This design was run with a modified .lib file in place of the original IHP SG13G2 PDK's. Gate delays, capacitances and power were changed (see the excerpt below), so these are not the results of the original IHP SG13G2. The PDK's .lef, .gds and wire RC files are unchanged.

File: src/rtl/vga_pkg.sv
// Shared VGA 640x480@60 timing constants and helpers for vga_timing and its axis counters.
package vga_pkg;

  localparam int COORD_W = 10;

  localparam int DEF_H_VISIBLE = 640;
  localparam int DEF_H_FP      = 16;
  localparam int DEF_H_SYNC    = 96;
  localparam int DEF_H_BP      = 48;
  localparam int DEF_V_VISIBLE = 480;
  localparam int DEF_V_FP      = 10;
  localparam int DEF_V_SYNC    = 2;
  localparam int DEF_V_BP      = 33;
  localparam int DEF_CLK_DIV   = 2;

  function automatic int axis_total(input int visible, input int fp, input int sync, input int bp);
    return visible + fp + sync + bp;
  endfunction

  localparam int DEF_H_TOTAL = axis_total(DEF_H_VISIBLE, DEF_H_FP, DEF_H_SYNC, DEF_H_BP);
  localparam int DEF_V_TOTAL = axis_total(DEF_V_VISIBLE, DEF_V_FP, DEF_V_SYNC, DEF_V_BP);

endpackage

File: src/rtl/vga_axis_counter.sv
// One raster axis: wrapping counter plus registered visible/sync decode taken from the
// next-state count, so the decoded flags change on the same edge as the count.
module vga_axis_counter
  import vga_pkg::*;
#(
  parameter int TOTAL      = 800,
  parameter int VISIBLE    = 640,
  parameter int SYNC_START = 656,
  parameter int SYNC_END   = 752
) (
  input  logic               clk,
  input  logic               reset_n,
  input  logic               en,
  output logic [COORD_W-1:0] count,
  output logic               wrap,
  output logic               active,
  output logic               sync_n
);

  localparam logic [COORD_W-1:0] LAST   = COORD_W'(TOTAL - 1);
  localparam logic [COORD_W-1:0] VIS    = COORD_W'(VISIBLE);
  localparam logic [COORD_W-1:0] SYNC_S = COORD_W'(SYNC_START);
  localparam logic [COORD_W-1:0] SYNC_E = COORD_W'(SYNC_END);

  logic [COORD_W-1:0] count_reg;
  logic [COORD_W-1:0] count_next;
  logic               active_reg;
  logic               sync_n_reg;

  always_comb begin
    wrap       = en && (count_reg == LAST);
    count_next = count_reg;
    if (en) begin
      count_next = (count_reg == LAST) ? '0 : count_reg + COORD_W'(1);
    end
  end

  always_ff @(posedge clk or negedge reset_n) begin
    if (!reset_n) begin
      count_reg  <= LAST;
      active_reg <= 1'b0;
      sync_n_reg <= 1'b1;
    end else begin
      count_reg  <= count_next;
      active_reg <= (count_next < VIS);
      sync_n_reg <= !((count_next >= SYNC_S) && (count_next < SYNC_E));
    end
  end

  assign count  = count_reg;
  assign active = active_reg;
  assign sync_n = sync_n_reg;

endmodule

File: src/rtl/vga_timing.sv
// VGA raster timing generator feeding bitgen. Define VGA_CLKDIV_EN to build the internal
// clk/CLK_DIV pixel divider; otherwise clk is the pixel clock and every edge is a pixel tick.
module vga_timing
  import vga_pkg::*;
#(
  parameter int H_VISIBLE = DEF_H_VISIBLE,
  parameter int H_FP      = DEF_H_FP,
  parameter int H_SYNC    = DEF_H_SYNC,
  parameter int H_BP      = DEF_H_BP,
  parameter int V_VISIBLE = DEF_V_VISIBLE,
  parameter int V_FP      = DEF_V_FP,
  parameter int V_SYNC    = DEF_V_SYNC,
  parameter int V_BP      = DEF_V_BP,
  parameter int CLK_DIV   = DEF_CLK_DIV
) (
  input  logic               clk,
  input  logic               reset_n,
  output logic               hsync,
  output logic               vsync,
  output logic               bright,
  output logic [COORD_W-1:0] hcount,
  output logic [COORD_W-1:0] vcount,
  output logic               frame_start
);

  localparam int H_TOT = axis_total(H_VISIBLE, H_FP, H_SYNC, H_BP);
  localparam int V_TOT = axis_total(V_VISIBLE, V_FP, V_SYNC, V_BP);

  generate
    if (H_TOT > 1024 || V_TOT > 1024) begin : g_bad_total
      $fatal(1, "vga_timing: H_TOTAL/V_TOTAL exceed 10-bit coordinate range");
    end
    if (CLK_DIV < 1) begin : g_bad_div
      $fatal(1, "vga_timing: CLK_DIV must be at least 1");
    end
  endgenerate

  logic pix_tick;
  logic h_wrap;
  logic v_wrap;
  logic h_active;
  logic v_active;
  logic frame_start_reg;

`ifdef VGA_CLKDIV_EN
  localparam int DIV_W = (CLK_DIV > 1) ? $clog2(CLK_DIV) : 1;
  localparam logic [DIV_W-1:0] DIV_LAST = DIV_W'(CLK_DIV - 1);

  logic [DIV_W-1:0] div_reg;

  assign pix_tick = (div_reg == DIV_LAST);

  always_ff @(posedge clk or negedge reset_n) begin
    if (!reset_n) begin
      div_reg <= '0;
    end else begin
      div_reg <= pix_tick ? '0 : div_reg + DIV_W'(1);
    end
  end
`else
  assign pix_tick = 1'b1;
`endif

  vga_axis_counter #(
    .TOTAL     (H_TOT),
    .VISIBLE   (H_VISIBLE),
    .SYNC_START(H_VISIBLE + H_FP),
    .SYNC_END  (H_VISIBLE + H_FP + H_SYNC)
  ) u_h_axis (
    .clk    (clk),
    .reset_n(reset_n),
    .en     (pix_tick),
    .count  (hcount),
    .wrap   (h_wrap),
    .active (h_active),
    .sync_n (hsync)
  );

  vga_axis_counter #(
    .TOTAL     (V_TOT),
    .VISIBLE   (V_VISIBLE),
    .SYNC_START(V_VISIBLE + V_FP),
    .SYNC_END  (V_VISIBLE + V_FP + V_SYNC)
  ) u_v_axis (
    .clk    (clk),
    .reset_n(reset_n),
    .en     (pix_tick & h_wrap),
    .count  (vcount),
    .wrap   (v_wrap),
    .active (v_active),
    .sync_n (vsync)
  );

  // v_wrap already implies pix_tick & h_wrap: this is the tick that lands on (0,0)
  always_ff @(posedge clk or negedge reset_n) begin
    if (!reset_n) begin
      frame_start_reg <= 1'b0;
    end else begin
      frame_start_reg <= v_wrap;
    end
  end

  assign bright      = h_active & v_active;
  assign frame_start = frame_start_reg;

endmodule

File: config.mk
export PLATFORM = ihp-sg13g2
export DESIGN_NAME = vga_timing
export DESIGN_NICKNAME = d
export VERILOG_FILES = /design/src/rtl/vga_pkg.sv /design/src/rtl/vga_axis_counter.sv /design/src/rtl/vga_timing.sv
export SDC_FILE = /design/constraint.sdc
export NUM_CORES = 1
export LEC_CHECK = 0
export BUFFER_PORTS_ARGS = -buffer_cell sg13g2_buf_2
export CORE_AREA = 20 20 111 114
export DETAILED_ROUTE_END_ITERATION = 12
export DIE_AREA = 0 0 131 134
export LIB_FILES = /design/modified/sg13g2_stdcell_typ_1p20V_25C.lib
export PLACE_DENSITY = 0.58
export REMOVE_ABC_BUFFERS = 1
export SYNTH_ARGS = -nofsm -noshare
export SYNTH_HDL_FRONTEND = slang
export SYNTH_SLANG_ARGS = --single-unit
File: constraint.sdc
create_clock -name clk -period 1.3 [get_ports clk]
set_input_delay 0.065 -clock clk [delete_from_list [all_inputs] [get_ports clk]]
set_output_delay 0.065 -clock clk [all_outputs]
set_load 0.03 [all_outputs]
File: ihp-sg13g2_excerpts/config.mk
# From ihp-sg13g2/config.mk (excerpt)
# A value set with ?= is a default, which the design's own settings replace.
export DONT_USE_CELLS += \
sg13g2_lgcp_1 \
sg13g2_sighold \
sg13g2_slgcp_1 \
sg13g2_dfrbp_2
export IO_PLACER_V ?= Metal2
export IO_PLACER_H ?= Metal3
export MIN_ROUTING_LAYER    ?= Metal2
export MAX_ROUTING_LAYER    ?= Metal5
File: ihp-sg13g2_excerpts/tech.lef
# From ihp-sg13g2/lef/sg13g2_tech.lef (excerpt)
LAYER Metal2
  TYPE ROUTING ;
  DIRECTION VERTICAL ;
  PITCH 0.48 ;
  WIDTH 0.20 ;
END Metal2
LAYER Metal3
  TYPE ROUTING ;
  DIRECTION HORIZONTAL ;
  PITCH 0.42 ;
  WIDTH 0.20 ;
END Metal3
LAYER Metal4
  TYPE ROUTING ;
  DIRECTION VERTICAL ;
  PITCH 0.48 ;
  WIDTH 0.20 ;
END Metal4
LAYER Metal5
  TYPE ROUTING ;
  DIRECTION HORIZONTAL ;
  PITCH 0.42 ;
  WIDTH 0.20 ;
END Metal5
# From ihp-sg13g2/lef/sg13g2_stdcell.lef (excerpt)
SITE CoreSite
  CLASS CORE ;
  SIZE 0.48 BY 3.78 ;
END CoreSite
File: ihp-sg13g2_excerpts/setRC.tcl
# From ihp-sg13g2/setRC.tcl (excerpt)
# Resistance in kohm and capacitance in pF, per um of wire. Final timing uses extracted values instead.
set_layer_rc -layer Metal2 -resistance 2.53519E-03 -capacitance 1.69121E-04
set_layer_rc -layer Metal3 -resistance 1.54329E-03 -capacitance 1.82832E-04
set_layer_rc -layer Metal4 -resistance 6.31424E-04 -capacitance 1.66454E-04
set_layer_rc -layer Metal5 -resistance 6.84051E-04 -capacitance 8.57431E-05
set_wire_rc -signal -resistance 2.07259E-03 -capacitance 1.73072E-04
set_wire_rc -clock -resistance 2.48603E-03 -capacitance 1.44812E-04
File: ihp-sg13g2_excerpts/modified/cells.lib
/* modified .lib (not the original values) */
/* An excerpt, not the whole library; the values are the modified ones that the flow read. It holds,
   for a selection of cell families, the type with the most instances after synthesis of the first
   run. It also covers part of the worst setup path after synthesis of the first run. Some of that
   path's arcs have their delay table, with only the index points near the path's slews and loads.
   Of an arc's conditions, only those that set its delay on the path are kept. Further tables are
   examples, with their first few index points only. Other cells, attributes and tables are omitted.
   */
/* /design/modified/sg13g2_stdcell_typ_1p20V_25C.lib (modified) */
library (sg13g2_stdcell_typ_1p20V_25C) {
  delay_model : table_lookup;
  capacitive_load_unit (1,pf);
  leakage_power_unit : "1pW";
  time_unit : "1ns";
  voltage_unit : "1V";
  nom_voltage : 1.2;
  power_lut_template (POWER_7x7ds1) {
    variable_1 : input_transition_time;
    variable_2 : total_output_net_capacitance;
  }
  lu_table_template (TIMING_DELAY_7x7ds1) {
    variable_1 : input_net_transition;
    variable_2 : total_output_net_capacitance;
  }
  power_lut_template (passive_POWER_7x1ds1) {
    variable_1 : input_transition_time;
  }
  cell (sg13g2_a21oi_1) {
    area : 9.072;
    cell_leakage_power : 193.466;
    pin (Y) {
      direction : "output";
      function : "!((A1*A2)+B1)";
    }
    pin (A1) {
      direction : "input";
      capacitance : 0.00334545;
    }
    pin (A2) {
      direction : "input";
      capacitance : 0.00338493;
    }
    pin (B1) {
      direction : "input";
      capacitance : 0.0031949;
    }
  }
  cell (sg13g2_a221oi_1) {
    area : 14.5152;
    pin (Y) {
      direction : "output";
      function : "!((A1*A2)+(B1*B2)+C1)";
      timing () {
        related_pin : "B2";
        timing_sense : negative_unate;
        timing_type : combinational;
        when : "(A1 * !A2 * B1 * !C1)";
        cell_rise (TIMING_DELAY_7x7ds1) {
          index_1 ("0.0186, 0.0966");
          index_2 ("0.001, 0.0234");
          values ( \
            "0.15349, 0.438867", \
            "0.194862, 0.482754" \
          );
        }
      }
    }
    pin (A1) {
      direction : "input";
      capacitance : 0.00329287;
    }
    pin (A2) {
      direction : "input";
      capacitance : 0.00333274;
    }
    pin (B1) {
      direction : "input";
      capacitance : 0.00324623;
    }
    pin (B2) {
      direction : "input";
      capacitance : 0.00335285;
    }
    pin (C1) {
      direction : "input";
      capacitance : 0.00317005;
    }
  }
  cell (sg13g2_and2_1) {
    area : 9.072;
    cell_leakage_power : 191.278;
    pin (X) {
      direction : "output";
      function : "(A*B)";
    }
    pin (A) {
      direction : "input";
      capacitance : 0.00302565;
    }
    pin (B) {
      direction : "input";
      capacitance : 0.00301798;
    }
  }
  cell (sg13g2_and4_1) {
    area : 14.5152;
    pin (X) {
      direction : "output";
      function : "(A*B*C*D)";
      timing () {
        related_pin : "D";
        timing_sense : positive_unate;
        timing_type : combinational;
        cell_rise (TIMING_DELAY_7x7ds1) {
          index_1 ("0.0966, 0.174");
          index_2 ("0.001, 0.0234");
          values ( \
            "0.227962, 0.341153", \
            "0.25588, 0.370494" \
          );
        }
      }
    }
    pin (A) {
      direction : "input";
      capacitance : 0.00282003;
    }
    pin (B) {
      direction : "input";
      capacitance : 0.00296999;
    }
    pin (C) {
      direction : "input";
      capacitance : 0.00296452;
    }
    pin (D) {
      direction : "input";
      capacitance : 0.00297399;
    }
  }
  cell (sg13g2_buf_8) {
    area : 23.5872;
    cell_leakage_power : 997.474;
    pin (X) {
      direction : "output";
      function : "A";
      timing () {
        related_pin : "A";
        timing_sense : positive_unate;
        timing_type : combinational;
        cell_rise (TIMING_DELAY_7x7ds1) {
          index_1 ("0.0186, 0.0966");
          index_2 ("0.001, 0.1872");
          values ( \
            "0.0435789, 0.100395", \
            "0.0730692, 0.130802" \
          );
        }
        cell_fall (TIMING_DELAY_7x7ds1) {
          index_1 ("0.0966, 0.174");
          index_2 ("0.001, 0.1872");
          values ( \
            "0.0781544, 0.130222", \
            "0.0974509, 0.151206" \
          );
        }
      }
      internal_power () {
        related_pin : "A";
        rise_power (POWER_7x7ds1) {
          index_1 ("0.0186, 0.0966, 0.174");
          index_2 ("0.001, 0.1872, 0.312");
          values ( \
            "0.0461325, 0.0514086, 0.0516755", \
            "0.0452238, 0.0488746, 0.050137", \
            "0.0457916, 0.0481105, 0.0483988" \
          );
        }
      }
    }
    pin (A) {
      direction : "input";
      capacitance : 0.00788052;
    }
  }
  cell (sg13g2_dfrbpq_1) {
    area : 48.9888;
    cell_leakage_power : 673.881;
    pin (Q) {
      direction : "output";
      function : "IQ";
      timing () {
        related_pin : "CLK";
        timing_sense : non_unate;
        timing_type : rising_edge;
        cell_fall (TIMING_DELAY_7x7ds1) {
          index_1 ("0.0186, 0.0966, 0.174");
          index_2 ("0.0234, 0.039");
          values ( \
            "0.184024, 0.214483", \
            "0.217231, 0.247811", \
            "0.239454, 0.270001" \
          );
        }
      }
    }
    pin (CLK) {
      direction : "input";
      capacitance : 0.00268659;
      internal_power () {
        rise_power (passive_POWER_7x1ds1) {
          index_1 ("0.0186, 0.0966, 0.174");
          values ( \
            "0.0133666, 0.0128992, 0.0129311" \
          );
        }
      }
    }
    pin (D) {
      direction : "input";
      capacitance : 0.00137703;
    }
    pin (RESET_B) {
      direction : "input";
      capacitance : 0.00493406;
    }
    ff (IQ,IQN) {
      clear : "RESET_B'";
      clocked_on : "CLK";
      next_state : "D";
    }
  }
  cell (sg13g2_inv_1) {
    area : 5.4432;
    cell_leakage_power : 98.915;
    pin (Y) {
      direction : "output";
      function : "!(A)";
      timing () {
        related_pin : "A";
        timing_sense : negative_unate;
        timing_type : combinational;
        cell_rise (TIMING_DELAY_7x7ds1) {
          index_1 ("0.0186, 0.0966");
          index_2 ("0.001, 0.0234, 0.039");
          values ( \
            "0.0201534, 0.083199, 0.125574", \
            "0.0390367, 0.124831, 0.168895" \
          );
        }
      }
    }
    pin (A) {
      direction : "input";
      capacitance : 0.00240866;
    }
  }
  cell (sg13g2_mux2_1) {
    area : 18.144;
    cell_leakage_power : 443.41;
    pin (X) {
      direction : "output";
      function : "(!S*A0)+(S*A1)";
      timing () {
        related_pin : "A0";
        timing_sense : positive_unate;
        timing_type : combinational;
        cell_rise (TIMING_DELAY_7x7ds1) {
          index_1 ("0.0186, 0.0966");
          index_2 ("0.001, 0.0234");
          values ( \
            "0.112756, 0.213546", \
            "0.163441, 0.264706" \
          );
        }
      }
    }
    pin (A0) {
      direction : "input";
      capacitance : 0.00269713;
    }
    pin (A1) {
      direction : "input";
      capacitance : 0.00279807;
    }
    pin (S) {
      direction : "input";
      capacitance : 0.0048988;
    }
  }
  cell (sg13g2_nand2_1) {
    area : 7.2576;
    cell_leakage_power : 93.4324;
    pin (Y) {
      direction : "output";
      function : "!(A*B)";
    }
    pin (A) {
      direction : "input";
      capacitance : 0.00352083;
    }
    pin (B) {
      direction : "input";
      capacitance : 0.00363331;
    }
  }
  cell (sg13g2_nand3b_1) {
    area : 12.7008;
    pin (Y) {
      direction : "output";
      function : "!(!A_N*B*C)";
      timing () {
        related_pin : "B";
        timing_sense : negative_unate;
        timing_type : combinational;
        cell_fall (TIMING_DELAY_7x7ds1) {
          index_1 ("0.0186, 0.0966");
          index_2 ("0.001, 0.0234");
          values ( \
            "0.0545446, 0.186647", \
            "0.0785971, 0.219161" \
          );
        }
      }
    }
    pin (A_N) {
      direction : "input";
      capacitance : 0.00271152;
    }
    pin (B) {
      direction : "input";
      capacitance : 0.00362717;
    }
    pin (C) {
      direction : "input";
      capacitance : 0.0036476;
    }
  }
  cell (sg13g2_nor3_1) {
    area : 9.072;
    cell_leakage_power : 118.855;
    pin (Y) {
      direction : "output";
      function : "!(A+B+C)";
    }
    pin (A) {
      direction : "input";
      capacitance : 0.00355296;
    }
    pin (B) {
      direction : "input";
      capacitance : 0.00356627;
    }
    pin (C) {
      direction : "input";
      capacitance : 0.00342054;
    }
  }
  cell (sg13g2_nor4_2) {
    area : 21.7728;
    pin (Y) {
      direction : "output";
      function : "!(A+B+C+D)";
      timing () {
        related_pin : "A";
        timing_sense : negative_unate;
        timing_type : combinational;
        cell_rise (TIMING_DELAY_7x7ds1) {
          index_1 ("0.0186, 0.0966");
          index_2 ("0.001, 0.0468");
          values ( \
            "0.0967475, 0.335919", \
            "0.118894, 0.358544" \
          );
        }
      }
    }
    pin (A) {
      direction : "input";
      capacitance : 0.00679548;
    }
    pin (B) {
      direction : "input";
      capacitance : 0.00674625;
    }
    pin (C) {
      direction : "input";
      capacitance : 0.00669303;
    }
    pin (D) {
      direction : "input";
      capacitance : 0.00653008;
    }
  }
  cell (sg13g2_o21ai_1) {
    area : 9.072;
    cell_leakage_power : 170.964;
    pin (Y) {
      direction : "output";
      function : "!((A1+A2)*B1)";
      timing () {
        related_pin : "A1";
        timing_sense : negative_unate;
        timing_type : combinational;
        cell_rise (TIMING_DELAY_7x7ds1) {
          index_1 ("0.0186, 0.0966");
          index_2 ("0.001, 0.0234");
          values ( \
            "0.0741941, 0.248226", \
            "0.105837, 0.284196" \
          );
        }
      }
    }
    pin (A1) {
      direction : "input";
      capacitance : 0.00320297;
    }
    pin (A2) {
      direction : "input";
      capacitance : 0.00317357;
    }
    pin (B1) {
      direction : "input";
      capacitance : 0.00304915;
    }
  }
  cell (sg13g2_or3_1) {
    area : 12.7008;
    cell_leakage_power : 262.134;
    pin (X) {
      direction : "output";
      function : "(A+B+C)";
      timing () {
        related_pin : "A";
        timing_sense : positive_unate;
        timing_type : combinational;
        cell_rise (TIMING_DELAY_7x7ds1) {
          index_1 ("0.0186, 0.0966, 0.174");
          index_2 ("0.001, 0.0234");
          values ( \
            "0.0548729, 0.112367", \
            "0.0896257, 0.147455", \
            "0.113253, 0.172011" \
          );
        }
      }
    }
    pin (A) {
      direction : "input";
      capacitance : 0.0025164;
    }
    pin (B) {
      direction : "input";
      capacitance : 0.0024518;
    }
    pin (C) {
      direction : "input";
      capacitance : 0.00233099;
    }
  }
  cell (sg13g2_xnor2_1) {
    area : 14.5152;
    cell_leakage_power : 260.988;
    pin (Y) {
      direction : "output";
      function : "!(A^B)";
      timing () {
        related_pin : "A";
        timing_sense : non_unate;
        timing_type : combinational;
        cell_rise (TIMING_DELAY_7x7ds1) {
          index_1 ("0.0186, 0.0966");
          index_2 ("0.001, 0.0234, 0.039");
          values ( \
            "0.0440608, 0.150996, 0.223841", \
            "0.0663696, 0.177052, 0.250192" \
          );
        }
      }
      internal_power () {
        related_pin : "B";
        rise_power (POWER_7x7ds1) {
          index_1 ("0.0186, 0.0966, 0.174");
          index_2 ("0.001, 0.0234");
          values ( \
            "0.0111365, 0.0110902", \
            "0.0106645, 0.0108852", \
            "0.0106723, 0.0109047" \
          );
        }
      }
    }
    pin (A) {
      direction : "input";
      capacitance : 0.00652128;
    }
    pin (B) {
      direction : "input";
      capacitance : 0.00590244;
    }
  }
}
Results with the modified .lib:
Yosys cells after proc, flatten, opt, wreduce, memory -nomap -nowiden. Cells that the tools add are included.

Reductions and logical operators: 5. Bitwise operators: 1. $add $sub $neg: 2. $lt $le $gt $ge: 6. Multiplexer cells: 3. Eq/ne operators: 2.

Operators with widths (count): $mux W10 (3); $add A10 B1 Y10 const B (2); $eq A10 B10 Y1 const B (2); $lt A10 B10 Y1 const B (2); $lt A10 B9 Y1 const B (2); $ge A10 B10 Y1 const B (1); $ge A10 B9 Y1 const B (1); $logic_and A1 B1 Y1 (3); $logic_not A1 Y1 (2); $and A1 B1 Y1 (1).

Output and inout port bits: 24. Word-level logic and storage cells: 26. Input port bits: 2. Register bits after elaboration: 25.

Logic depth before layout (Yosys ltp). Gate-level depths: netlist of the first run.

Depth after elaboration: 6. Mapped depth: 6. Depth with buffers taken out: 4.

Modules after synthesis. Synthesis of the first run repeated with hierarchy kept, for this count alone.

Cells, all modules: 136. Area total of the unflattened synthesis: 2298.8 sq um.

By module, submodules not included: vga_axis_counter at u_h_axis (area an instance 1186.6 sq um, sequential area each 587.9 sq um, cells each 75, instances 1); vga_axis_counter at u_v_axis (area an instance 1046.9 sq um, sequential area each 587.9 sq um, cells each 58, instances 1); vga_timing (area an instance 65.3 sq um, sequential area each 49.0 sq um, cells each 3, instances 1).

Worst setup path after synthesis of the first run. OpenSTA, ideal clock, no wires.

Path type: reg-to-reg. Start point: register u_h_axis.count_reg[7] (netlist: u_h_axis.count[7]). End point: register u_v_axis.sync_n_reg (netlist: u_v_axis.sync_n). Library setup time: 0.133 ns. Path slack: 0.089 ns. Data required time: 1.167 ns. Buffers on the path: 2. Clock period less this slack: 1.211 ns. Stages on the path, launching flop included: 7. Arrival: 1.077 ns. Cell sequence: dfrbpq_1 -> buf_8 -> nor4_2 -> and4_1 -> buf_8 -> nand3b_1 -> a221oi_1.

Longest elaborated chain between the ends: 5. Elaborated cells on any way between the ends: 6. Those cells by class: order compare (2); eq/ne (1); mux (1); reduce/logical (2).

Ends and longest elaborated chain: start, declared (RTL line vga_axis_counter.sv:25) `logic [COORD_W-1:0] count_reg;`; start signal, assigned (RTL line vga_axis_counter.sv:44) `count_reg <= count_next;`; $eq A10 B10 Y1 (*) (RTL line vga_axis_counter.sv:31) `wrap = en && (count_reg == LAST);`; $mux W10 (*) (RTL line vga_axis_counter.sv:33) `if (en) begin`; $ge A10 B9 Y1 or $lt A10 B9 Y1 (tied branches) (RTL line vga_axis_counter.sv:46) `sync_n_reg <= !((count_next >= SYNC_S) && (count_next < SYNC_E));`; $logic_and A1 B1 Y1 (*) (RTL line vga_axis_counter.sv:46); $logic_not A1 Y1 (*) (RTL line vga_axis_counter.sv:46); end signal, assigned (RTL line vga_axis_counter.sv:46); end, declared (RTL line vga_axis_counter.sv:28) `logic sync_n_reg;`.

Every way passes the cells marked *; elsewhere a longest branch is shown, timed or not.

Worst setup path in the final report of the first run.
Start point: register u_h_axis.count_reg[2] (netlist: u_h_axis.count[2]). End point: register u_v_axis.active_reg (netlist: u_v_axis.active).

Longest elaborated chain between the ends: 3.

Ends and longest elaborated chain: $eq A10 B10 Y1 (RTL line vga_axis_counter.sv:31); $mux W10 (RTL line vga_axis_counter.sv:33); $lt A10 B9 Y1 (RTL line vga_axis_counter.sv:45) `active_reg <= (count_next < VIS);`; end signal, assigned (RTL line vga_axis_counter.sv:45); end, declared (RTL line vga_axis_counter.sv:27) `logic active_reg;`.

Every way passes these cells.

Use of the excerpt's cells after synthesis of the first run.
Cells by type: dfrbpq_1 (count 25, total area 1224.7 sq um); inv_1 (count 13, total area 70.8 sq um); xnor2_1 (count 9, total area 130.6 sq um); nand2_1 (count 8, total area 58.1 sq um); and2_1 (count 7, total area 63.5 sq um); nor3_1 (count 7, total area 63.5 sq um); o21ai_1 (count 7, total area 63.5 sq um); buf_8 (count 5, total area 117.9 sq um); a21oi_1 (count 5, total area 45.4 sq um); nand3b_1 (count 3, total area 38.1 sq um); nor4_2 (count 2, total area 43.5 sq um); or3_1 (count 2, total area 25.4 sq um); mux2_1 (count 1, total area 18.1 sq um); a221oi_1 (count 1, total area 14.5 sq um); and4_1 (count 1, total area 14.5 sq um); other types (13) (count 40, total area 408.1 sq um); all cells (count 136, total area 2400.3 sq um).

Slew, load and delay along the worst setup path after synthesis of the first run. OpenSTA, ideal clock, no wires.

Path type: reg-to-reg. Clock arrival at the launching flip-flop: 0.0000 ns.

Arc by arc: dfrbpq_1 (pins CLK to Q, edges rise to fall, slew at the input 0.0000 ns, fanout 2, output load 0.0378 pF, arc delay 0.2041 ns); buf_8 (pins A to X, edges fall to fall, slew at the input 0.1068 ns, fanout 7, output load 0.0286 pF, arc delay 0.0884 ns); nor4_2 (pins A to Y, edges fall to rise, slew at the input 0.0228 ns, fanout 3, output load 0.0099 pF, arc delay 0.1446 ns); and4_1 (pins D to X, edges rise to rise, slew at the input 0.1316 ns, fanout 1, output load 0.0080 pF, arc delay 0.2762 ns); buf_8 (pins A to X, edges rise to rise, slew at the input 0.0813 ns, fanout 8, output load 0.0310 pF, arc delay 0.0766 ns); nand3b_1 (pins B to Y, edges rise to fall, slew at the input 0.0246 ns, fanout 2, output load 0.0068 pF, arc delay 0.0906 ns); a221oi_1 (pins B2 to Y, edges fall to rise, slew at the input 0.0914 ns, fanout 1, output load 0.0014 pF, arc delay 0.1968 ns).

Arrival: 1.0773 ns. Data required time: 1.1668 ns. Path slack: 0.0895 ns.

Results with the modified .lib:
==> impl_metrics.toml, run 1 <==
[outcome]
status = "complete, no violations"

[clocking]
cts_resized = 0
postCtsHoldBufs = 0
root_buffer = "buf_4"
cts_max_level = 2
cts_setup_buffers = 0
cts.sinks = 25
cts_tree = "built"
cts_buffers = 5
clk_path_buf_depth = 2
clk_pin_slew_ps = 40
clk_latency_ps = 150

[global_routing]
grt_max_degree = 9
grt_first_pass_wirelength_um = 6560
gr-total-overflow = 0
grt_pass1_vias = 1090
antenna_found_initial = 0
grt_use_total_pct = 3.39

[sta]
fmax_mhz = 833
hold_violations = 0
final_max_slew_viol_count = 0
grt_setup_unrepaired = "false"
min_period_over_period_pct = 92.3
period_needed_ps = 1200
finClkSkew_ps = 5.45
drv_fanout = 0
tightest_slew_ps = 215
setup_viol = 0
slew-limit-headroom_pct = 91.4
finalSetupTns_ps = 0

[power]
peakVddDrop_mv = 3.30
p_per_area_mw_per_mm2 = 582
leakage_nw = 751
total_power_mw = 1.56

[synthesis]
yosysWarnings = 1
yosys.area.top_type_share_pct = 51.0
ys_top_cells_by_count = "dfrbpq_1 (25), inv_1 (13), xnor2_1 (9), nand2_1 (8)"
netlist_area_mm2 = 0.00240
syn_inst = 136
netlist_top_cells_area = "dfrbpq_1 (51%), xnor2_1 (5.4%), buf_8 (4.9%)"
netlist.top_cell.by_area = "dfrbpq_1"
yosysMostFrequentCell = "dfrbpq_1"
synth_flop_cell = "dfrbpq_1"
avgSynthCellArea_um2 = 17.7
synth-seq-cells = 25
ys_seq_area_share_pct = 51.0
ys_types = 28

[setup_path]
reg2regPathDepth = 5
worst-r2r-setup-slack_ps = 100
reg2reg_to = "u_v_axis.active$_DFF_PN0_"
crit_arrival_ps = 1240
worstSetupEndpointType = "register"
cp-start-kind = "register"
worst_r2r_startpoint = "u_h_axis.count[2]$_DFF_PN1_"
worstPathMaxFanout = 7
required_ps = 1340
worstSetupPathType = "reg -> reg"

[placement]
place_congestion = 0.524
hpwlAfterDp_um = 3320
place_inst = 167
port_buffers = 25

[die]
io_pins = 26
die_x_um = 131
std_cell_rows = 24
dieArea_mm2 = 0.0176
start_util_pct = 29.2
tapCellCount = 0
fp.dieH_um = 134
core_area_mm2 = 0.00823

[drt]
vias_per_cell = 6.07
drc = 0
drt_iter0_drc = 14
drt_wl_total_um = 4160
via_count = 1062
ant_nets = 0
detail_route.wl_per_cell_um = 23.8
drtPass1Iterations = 4

[cells_and_area]
drive_gt1_share_pct = 20.6
nets = 176
fill_cells = 555
fin_cells = 175
n_antenna_cell = 0
syn_to_final_growth_pct = 11.6

[job]
drv_cap = 0

[min_path]
holdCritPathClass = "in -> async"
## cells by family after synthesis
family,count (synthesis),share of synthesized area (%)
flip-flops,25,51.0
AO/OA/AOI/OAI,20,8.61
multiplexers,1,0.756
XOR/XNOR,10,6.05
AND/OR/NAND/NOR,58,24.5
buffers and inverters,22,9.07
## worst max-delay path: stages, from the launching register on
cell and delay, ps:
dfrbpq_1 190, nor4_2 160, and4_1 290, buf_1 140, a21oi_1 130, a21o_1 190
## stage by stage
| stage | setup slack, ps | cell area, um^2 | util [%] | hold slack [ps] |
|---|---|---|---|---|
| floorplan | -75.9 | 2270 | - | 150 |
| global placement | 156 | 2590 | 31.5 | 254 |
| detailed placement | 84.9 | 2590 | 31.5 | 252 |
| CTS | 81.4 | 2680 | 32.6 | 94.7 |
| global route | 6.39 | 2680 | 32.6 | 98.6 |
| finish | 99.9 | 2680 | 32.6 | 96.8 |
## area by class of cell
cell class                      count  area (um^2)  share of cell area (%)
Inverter                           15         85.3                    3.18
Multi-Input combinational cell     89          958                    35.7
Clock buffer                        5         72.6                    2.71
Clock inverter                      3         16.3                   0.609
Sequential cell                    25         1220                    45.7
Timing Repair Buffer               38          323                    12.1
## power breakdown
part	switching (mW)	internal (mW)
Clock	0.164	0.188
Sequential	0	1.19
Combinational	0.00986	0.00273
Total	0.174	1.38
## routing by layer
layer	track usage (%)	wire length [um]	vias up	share of wire, %
Metal5	0	0	-	0
Metal2	8.10	2190	477	53
Metal3	5.75	1920	15	46
Metal1	-	-	570	-
Metal4	0	50	0	1.2
## how the worst max path moves through the flow
stage                                start                   endpoint  slack (ps)  cells past startpoint
2_1_floorplan  u_h_axis.count[7]$_DFF_PN0_  u_v_axis.sync_n$_DFF_PN1_         -80                      4
3_3_place_gp   u_h_axis.count[2]$_DFF_PN1_  u_v_axis.sync_n$_DFF_PN1_         160                      6
3_5_place_dp   u_h_axis.count[2]$_DFF_PN1_  u_v_axis.active$_DFF_PN0_          80                      5
4_1_cts        u_h_axis.count[2]$_DFF_PN1_  u_v_axis.active$_DFF_PN0_          80                      5
5_1_grt        u_h_axis.count[2]$_DFF_PN1_  u_v_axis.active$_DFF_PN0_           6                      5
6_report       u_h_axis.count[2]$_DFF_PN1_  u_v_axis.active$_DFF_PN0_         100                      5
## placed cells by master (no fill, tap or decap)
master and n:
or4_2 1, nand3_1 5, buf_4 5, nor4_1 5
a22oi_1 3, o21ai_1 7, a221oi_1 1, nor2_1 5
buf_1 12, a21o_1 4, nor4_2 2, or2_1 1
nand2b_1 2, and2_1 7, or3_1 2, dfrbpq_1 25
inv_2 2, nand3b_1 3, inv_1 16, mux2_1 1
nor3_1 7, xor2_1 1, a21oi_1 5, buf_2 26
nand2_1 8, nand4_1 7, and3_1 2, xnor2_1 9
and4_1 1
Note: power is estimated with default switching activity, not from simulation.
==> run 2, diff against run 1 <==
- CORE_AREA: 20 20 111 114 -> 20 20 109 112
- DIE_AREA: 0 0 131 134 -> 0 0 129 132
- PLACE_DENSITY: 0.58 -> 0.59
- SYNTH_HIERARCHICAL: unset -> 1
- clock period: 1.3 -> 1.4 ns (I/O delays scaled with it)
Results with the modified .lib:
==> run 2 against run 1 <==
  * Clock skew down 2.9 ps
  * Worst hold slack worse by 11 ps
  * Largest power group unchanged
  * Largest cell class unchanged
  * First-iteration DRC count rose to 2.9 times the previous value
  * Core utilization up 3.1 points
  * Total power up 62%
  * Cell count up 6.9%
  * Clock-buffer cell count unchanged
  * Sequential power up 23%
==> impl_metrics.toml, run 2 <==
[clocking]
cts.sinks = 25
clk_path_buf_depth = 2
cts_max_level = 2
cts_buffers = 5
cts_tree = "built"
root_buffer = "buf_4"
clk_pin_slew_ps = 40
clk_latency_ps = 150

[drt]
vias_per_cell = 5.43
via_count = 1016
detail_route.wl_per_cell_um = 22.3
drt_wl_total_um = 4180
drt_iter0_drc = 40
drtPass1Iterations = 4
ant_nets = 0
drc = 0

[synthesis]
netlist_top_cells_area = "dfrbpq_1 (53%), xnor2_1 (6.3%), inv_1 (4.0%)"
ys_top_cells_by_count = "dfrbpq_1 (25), inv_1 (17), nand2_1 (10), xnor2_1 (10), nor2_1 (9)"
synth_flop_cell = "dfrbpq_1"
ys_types = 31
ys_seq_area_share_pct = 53.3
avgSynthCellArea_um2 = 16.9
netlist.top_cell.by_area = "dfrbpq_1"
syn_inst = 136
yosys.area.top_type_share_pct = 53.3
yosysMostFrequentCell = "dfrbpq_1"
yosysWarnings = 5
synth-seq-cells = 25
netlist_area_mm2 = 0.00230

[setup_path]
crit_family = "simple AND/OR/NAND/NOR gates"
crit_path_cell_trace = "nand2b_2 > nor3_2 > and4_2 > nand3_1 > buf_2 > nor2_1 > a221oi_1 > nor4_1"
crit_arrival_ps = 1380
worstPathMaxFanout = 6
worstSetupPathType = "reg -> reg"
cpMaxStageDelayCell = "and4_2"
worstSetupEndpointType = "register"
critical_path_buf_inv_count = 1
cp-start-kind = "register"
required_ps = 1430
max_stage_delay_ps = 290

[sta]
tightest_slew_ps = 256
slew-limit-headroom_pct = 89.8
fmax_mhz = 738
period_needed_ps = 1360
min_period_over_period_pct = 96.8
hold_violations = 0
drv_fanout = 0
finalSetupTns_ps = 0
setup_viol = 0
finClkSkew_ps = 2.56
final_max_slew_viol_count = 0

[cells_and_area]
final_cell_mix = "buf_2 (26), dfrbpq_1 (24), inv_1 (20), buf_1 (20)"
fin_area_mm2 = 0.00275
syn_to_final_growth_pct = 19.8
layout_commonest_cell = "buf_2"
drive_gt1_share_pct = 21.9
n_antenna_cell = 0
nets = 188

[die]
std_cell_rows = 23
io_pins = 26
die_x_um = 129
core_area_mm2 = 0.00772
dieArea_mm2 = 0.0170
fp.dieH_um = 132
tapCellCount = 0
start_util_pct = 29.8

[power]
total_power_mw = 2.52
peakVddDrop_mv = 7.44
p_per_area_mw_per_mm2 = 916
leakage_nw = 670

[global_routing]
grt_pass1_vias = 1033
gr-total-overflow = 0
grt_first_pass_wirelength_um = 6270
grt_max_degree = 9
antenna_found_initial = 0
grt_use_total_pct = 3.31

[job]
drv_cap = 0

[placement]
dpl-instance-area_mm2 = 0.00262
port_buffers = 25
hpwlAfterDp_um = 3170
place_congestion = 0.503

[min_path]
holdCritPathClass = "in -> async"

[outcome]
status = "complete, no violations"
[run 2: path summary, 6_finish.rpt]
check	slack [ps]	startpoint	to	cells after the start
setup reg to reg	40	u_h_axis/count[0]$_DFF_PN1_	u_v_axis/sync_n$_DFF_PN1_	8
min in group clk	250	u_h_axis/count[0]$_DFF_PN1_	u_h_axis/count[0]$_DFF_PN1_	1
hold reg to reg	250	u_h_axis/count[0]$_DFF_PN1_	u_h_axis/count[0]$_DFF_PN1_	1
setup / recovery	40	u_h_axis/count[0]$_DFF_PN1_	u_v_axis/sync_n$_DFF_PN1_	8
max in group asynchronous	940	reset_n	frame_start$_DFF_PN0_	3
hold / removal	90	reset_n	u_h_axis/count[7]$_DFF_PN0_	1
[run 2: area by class of cell]
| class | instances | area [um^2] |
|---|---|---|
| clock buffers | 5 | 72.6 |
| clock inverters | 3 | 16.3 |
| fillers | 525 | 4970 |
| inverters | 17 | 92.5 |
| multi-input cells | 89 | 951 |
| flip-flops and latches | 25 | 1230 |
| tie cells | 2 | 14.5 |
| repair buffers | 46 | 381 |
[run 2: worst register-to-register path: stages (launching register included)]
cell	delay, ps
dfrbpq_2	170
nand2b_2	110
nor3_2	100
and4_2	290
nand3_1	90
buf_2	90
nor2_1	90
a221oi_1	170
nor4_1	140
[run 2: cells by family (layout without fill, tap and decap cells)]
kind of cell | count (synthesis) | in the layout | share of synthesized area, %
other cells | 1 | 2 | 0.316
xor+xnor | 13 | 13 | 8.21
compound gates | 14 | 14 | 5.84
mux | 1 | 1 | 0.789
flops | 25 | 25 | 53.3
simple gates | 61 | 61 | 26.0
buf+inv | 21 | 71 | 5.60
[run 2: routing by layer]
metal	routed length, um	GRT usage (%)
Metal5	0	0
Metal4	47	0
Metal3	1930	5.86
Metal2	2200	7.52
[run 2: through the flow]
| step | setup slack (ps) | utilization (%) | instances | hold WS [ps] |
|---|---|---|---|---|
| 6_report | 44.7 | 35.7 | 187 | 86.1 |
| 5_1_grt | -63.5 | 35.7 | 187 | 78.9 |
| 4_1_cts | 24.3 | 35.1 | 183 | 82.6 |
| 3_5_place_dp | -37.3 | 33.9 | 175 | 238 |
| 3_3_place_gp | -30.7 | 33.9 | 175 | 240 |
| 2_1_floorplan | -231 | - | 133 | 155 |
[run 2: repair_timing]
item	CTS	global route
hold buffers	0	0
endpoints found under the setup margin	4	5
pin swaps	2	2
setup buffers	0	4
gates resized for setup	1	4
[run 2: report_power, final]
group	switching (mW)	internal, mW
clock	0.151	0.175
combinational	0.423	0.312
sequential	0.0528	1.41
==> run 3, diff against run 2 <==
- ABC_CLOCK_PERIOD_IN_PS: unset -> 1400
- GPL_TIMING_DRIVEN: unset -> 0
Results with the modified .lib:
==> run 3 against run 2 <==
  * Via count increased by 7.9%
  * First-iteration DRC count decreased by 7.5%
  * Sequential power increased by 5%
  * Cell count increased by 2.7%
  * Register-to-register slack got worse by 40 ps
  * Largest cell class unchanged
  * Worst setup slack got worse by 37 ps
  * Non-clock buffer count increased by 5
  * Core utilization increased by 1.3 points
  * Clock-buffer cell count unchanged
  * Die area unchanged
  * Critical endpoint unchanged
  * Worst hold slack improved by 160 ps
  * Routed wire length increased by 5.2%
==> impl_metrics.toml, run 3 (synthesis results as in run 2) <==
[outcome]
status = "complete, no violations"

[global_routing]
grt_util_metal4_pct = 0
grt_pass1_vias = 1113
metal3_usage_pct = 5.99
antenna_found_initial = 0
grt_use_total_pct = 3.56
use_metal2_pct = 8.49
grt_max_degree = 9
top_usage_layer = "Metal2"
gr-total-overflow = 0
grt_first_pass_wirelength_um = 6730

[sta]
period_needed_ps = 1390
drv_fanout = 0
slew-limit-headroom_pct = 89.4
final_max_slew_viol_count = 0
min_period_over_period_pct = 99.4
setup_viol = 0
finalSetupTns_ps = 0
finClkSkew_ps = 5.58
grt_setup_unrepaired = "true"
tightest_slew_ps = 265
hold_violations = 0
fmax_mhz = 718
worst_hold_slack_ps = 242

[setup_path]
max_stage_delay_ps = 280
cp-start-kind = "register"
worstSetupEndpointType = "register"
worstSetupPathType = "reg -> reg"
required_ps = 1430
cpMaxStageDelayCell = "and4_2"
crit_path_cell_trace = "nand2b_2 > buf_8 > nor3_2 > and4_2 > nand3_1 > buf_4 > buf_1 > or3_2 > xnor2_1 > nor4_1"
critical_path_buf_inv_count = 3
crit_arrival_ps = 1420
worstPathMaxFanout = 5
crit_family = "simple AND/OR/NAND/NOR gates"
worst-r2r-setup-slack_ps = 8

[clocking]
postCtsHoldBufs = 0
cts_buffers = 5
cts.sinks = 25
cts_max_level = 2
root_buffer = "buf_4"
clk_path_buf_depth = 2
clk_pin_slew_ps = 40
cts_tree = "built"
clk_latency_ps = 150

[cells_and_area]
fin_cells = 192
seq_area_mm2 = 0.00123
drive_gt1_share_pct = 27.6
syn_to_final_growth_pct = 24.2
multi_input_comb_area_um2 = 985
layout_commonest_cell = "buf_2"
nets = 193
n_antenna_cell = 0
final_cell_mix = "buf_2 (27), buf_1 (22), dfrbpq_1 (21), inv_1 (20)"
fill_cells = 513
fin_area_mm2 = 0.00286

[placement]
place_congestion = 0.499
port_buffers = 25
hpwlAfterDp_um = 3070
dpl-instance-area_mm2 = 0.00255
place_inst = 165

[drt]
detail_route.wl_per_cell_um = 22.9
vias_per_cell = 5.71
via_count = 1096
drt_wl_total_um = 4400
drc = 0
drtPass1Iterations = 4
drt_iter0_drc = 37
ant_nets = 0

[die]
fp.dieH_um = 132
tapCellCount = 0
dieArea_mm2 = 0.0170
core_area_mm2 = 0.00772
std_cell_rows = 23
io_pins = 26
start_util_pct = 29.8
die_x_um = 129

[power]
leakage_nw = 659
p_sw_share_pct = 24.8
seq_power_share_pct = 60.4
combPwrFrac_pct = 26.4
peakVddDrop_mv = 9.34
p_switching_mw = 0.628
p_per_area_mw_per_mm2 = 886
p_int_mw = 1.90
power.share.clock_pct = 13.1

[job]
drv_cap = 0

[min_path]
holdCritPathClass = "in -> async"
-- run 3: changes by cell type in the layout (fill, tap and decap cells not counted), moves of 2 or more --
cell,before,now
dfrbpq_2,1,4
a21oi_2,0,2
buf_1,20,22
a21oi_1,6,4
dfrbpq_1,24,21
-- run 3: stage by stage --
step	power, mW	setup WS [ps]	utilization (%)
detailed placement	2.15	-491	33.0
floorplan	1.93	-231	-
global route	2.64	-56.8	37.0
global placement	2.13	-469	32.3
CTS	2.52	3.58	35.6
finish	2.53	7.94	37.0
-- run 3: timing repair --
action	4_1_cts	5_1_grt
setup buffers	11	8
gates cloned	0	0
resized for setup	9	9
endpoints found under the setup margin	12	8
pin swaps	10	11
-- run 3: worst paths after layout --
check,startpoint,cells past startpoint,end
setup / recovery,u_h_axis/count[0]$_DFF_PN1_,10,u_v_axis/sync_n$_DFF_PN1_
hold / removal,reset_n,3,u_v_axis/count[9]$_DFF_PN1_
setup reg to reg,u_h_axis/count[0]$_DFF_PN1_,10,u_v_axis/sync_n$_DFF_PN1_
hold reg to reg,u_h_axis/count[1]$_DFF_PN1_,1,u_h_axis/count[1]$_DFF_PN1_
max in group asynchronous,reset_n,3,u_h_axis/count[0]$_DFF_PN1_
min in group clk,u_h_axis/count[1]$_DFF_PN1_,1,u_h_axis/count[1]$_DFF_PN1_
-- run 3: layout make-up --
class	count	share of cell area, %
timing repair buffer	51	15.5
tie	2	0.508
inverter	17	3.24
multi-input combinational	89	34.5
clock buffer	5	2.54
clock inverter	3	0.572
sequential	25	43.1
-- run 3: metal layers --
metal / wire length (um) / part of all wire, %
Metal2: 2300 / 52
Metal3: 2020 / 46
Metal4: 75 / 1.7
Metal5: 0 / 0
-- run 3: tightest hold or removal path, cell delays in order --
cell	delay, ps
buf_2	40
buf_1	70
buf_1	100
-- run 3: power by group through the flow --
stage	registers (mW)	clock network (mW)	logic, mW
6_report	1.53	0.332	0.669
5_1_grt	1.54	0.370	0.723
4_1_cts	1.52	0.342	0.649
3_5_place_dp	1.52	0	0.624
3_3_place_gp	1.54	0	0.589
2_1_floorplan	1.55	0	0.377
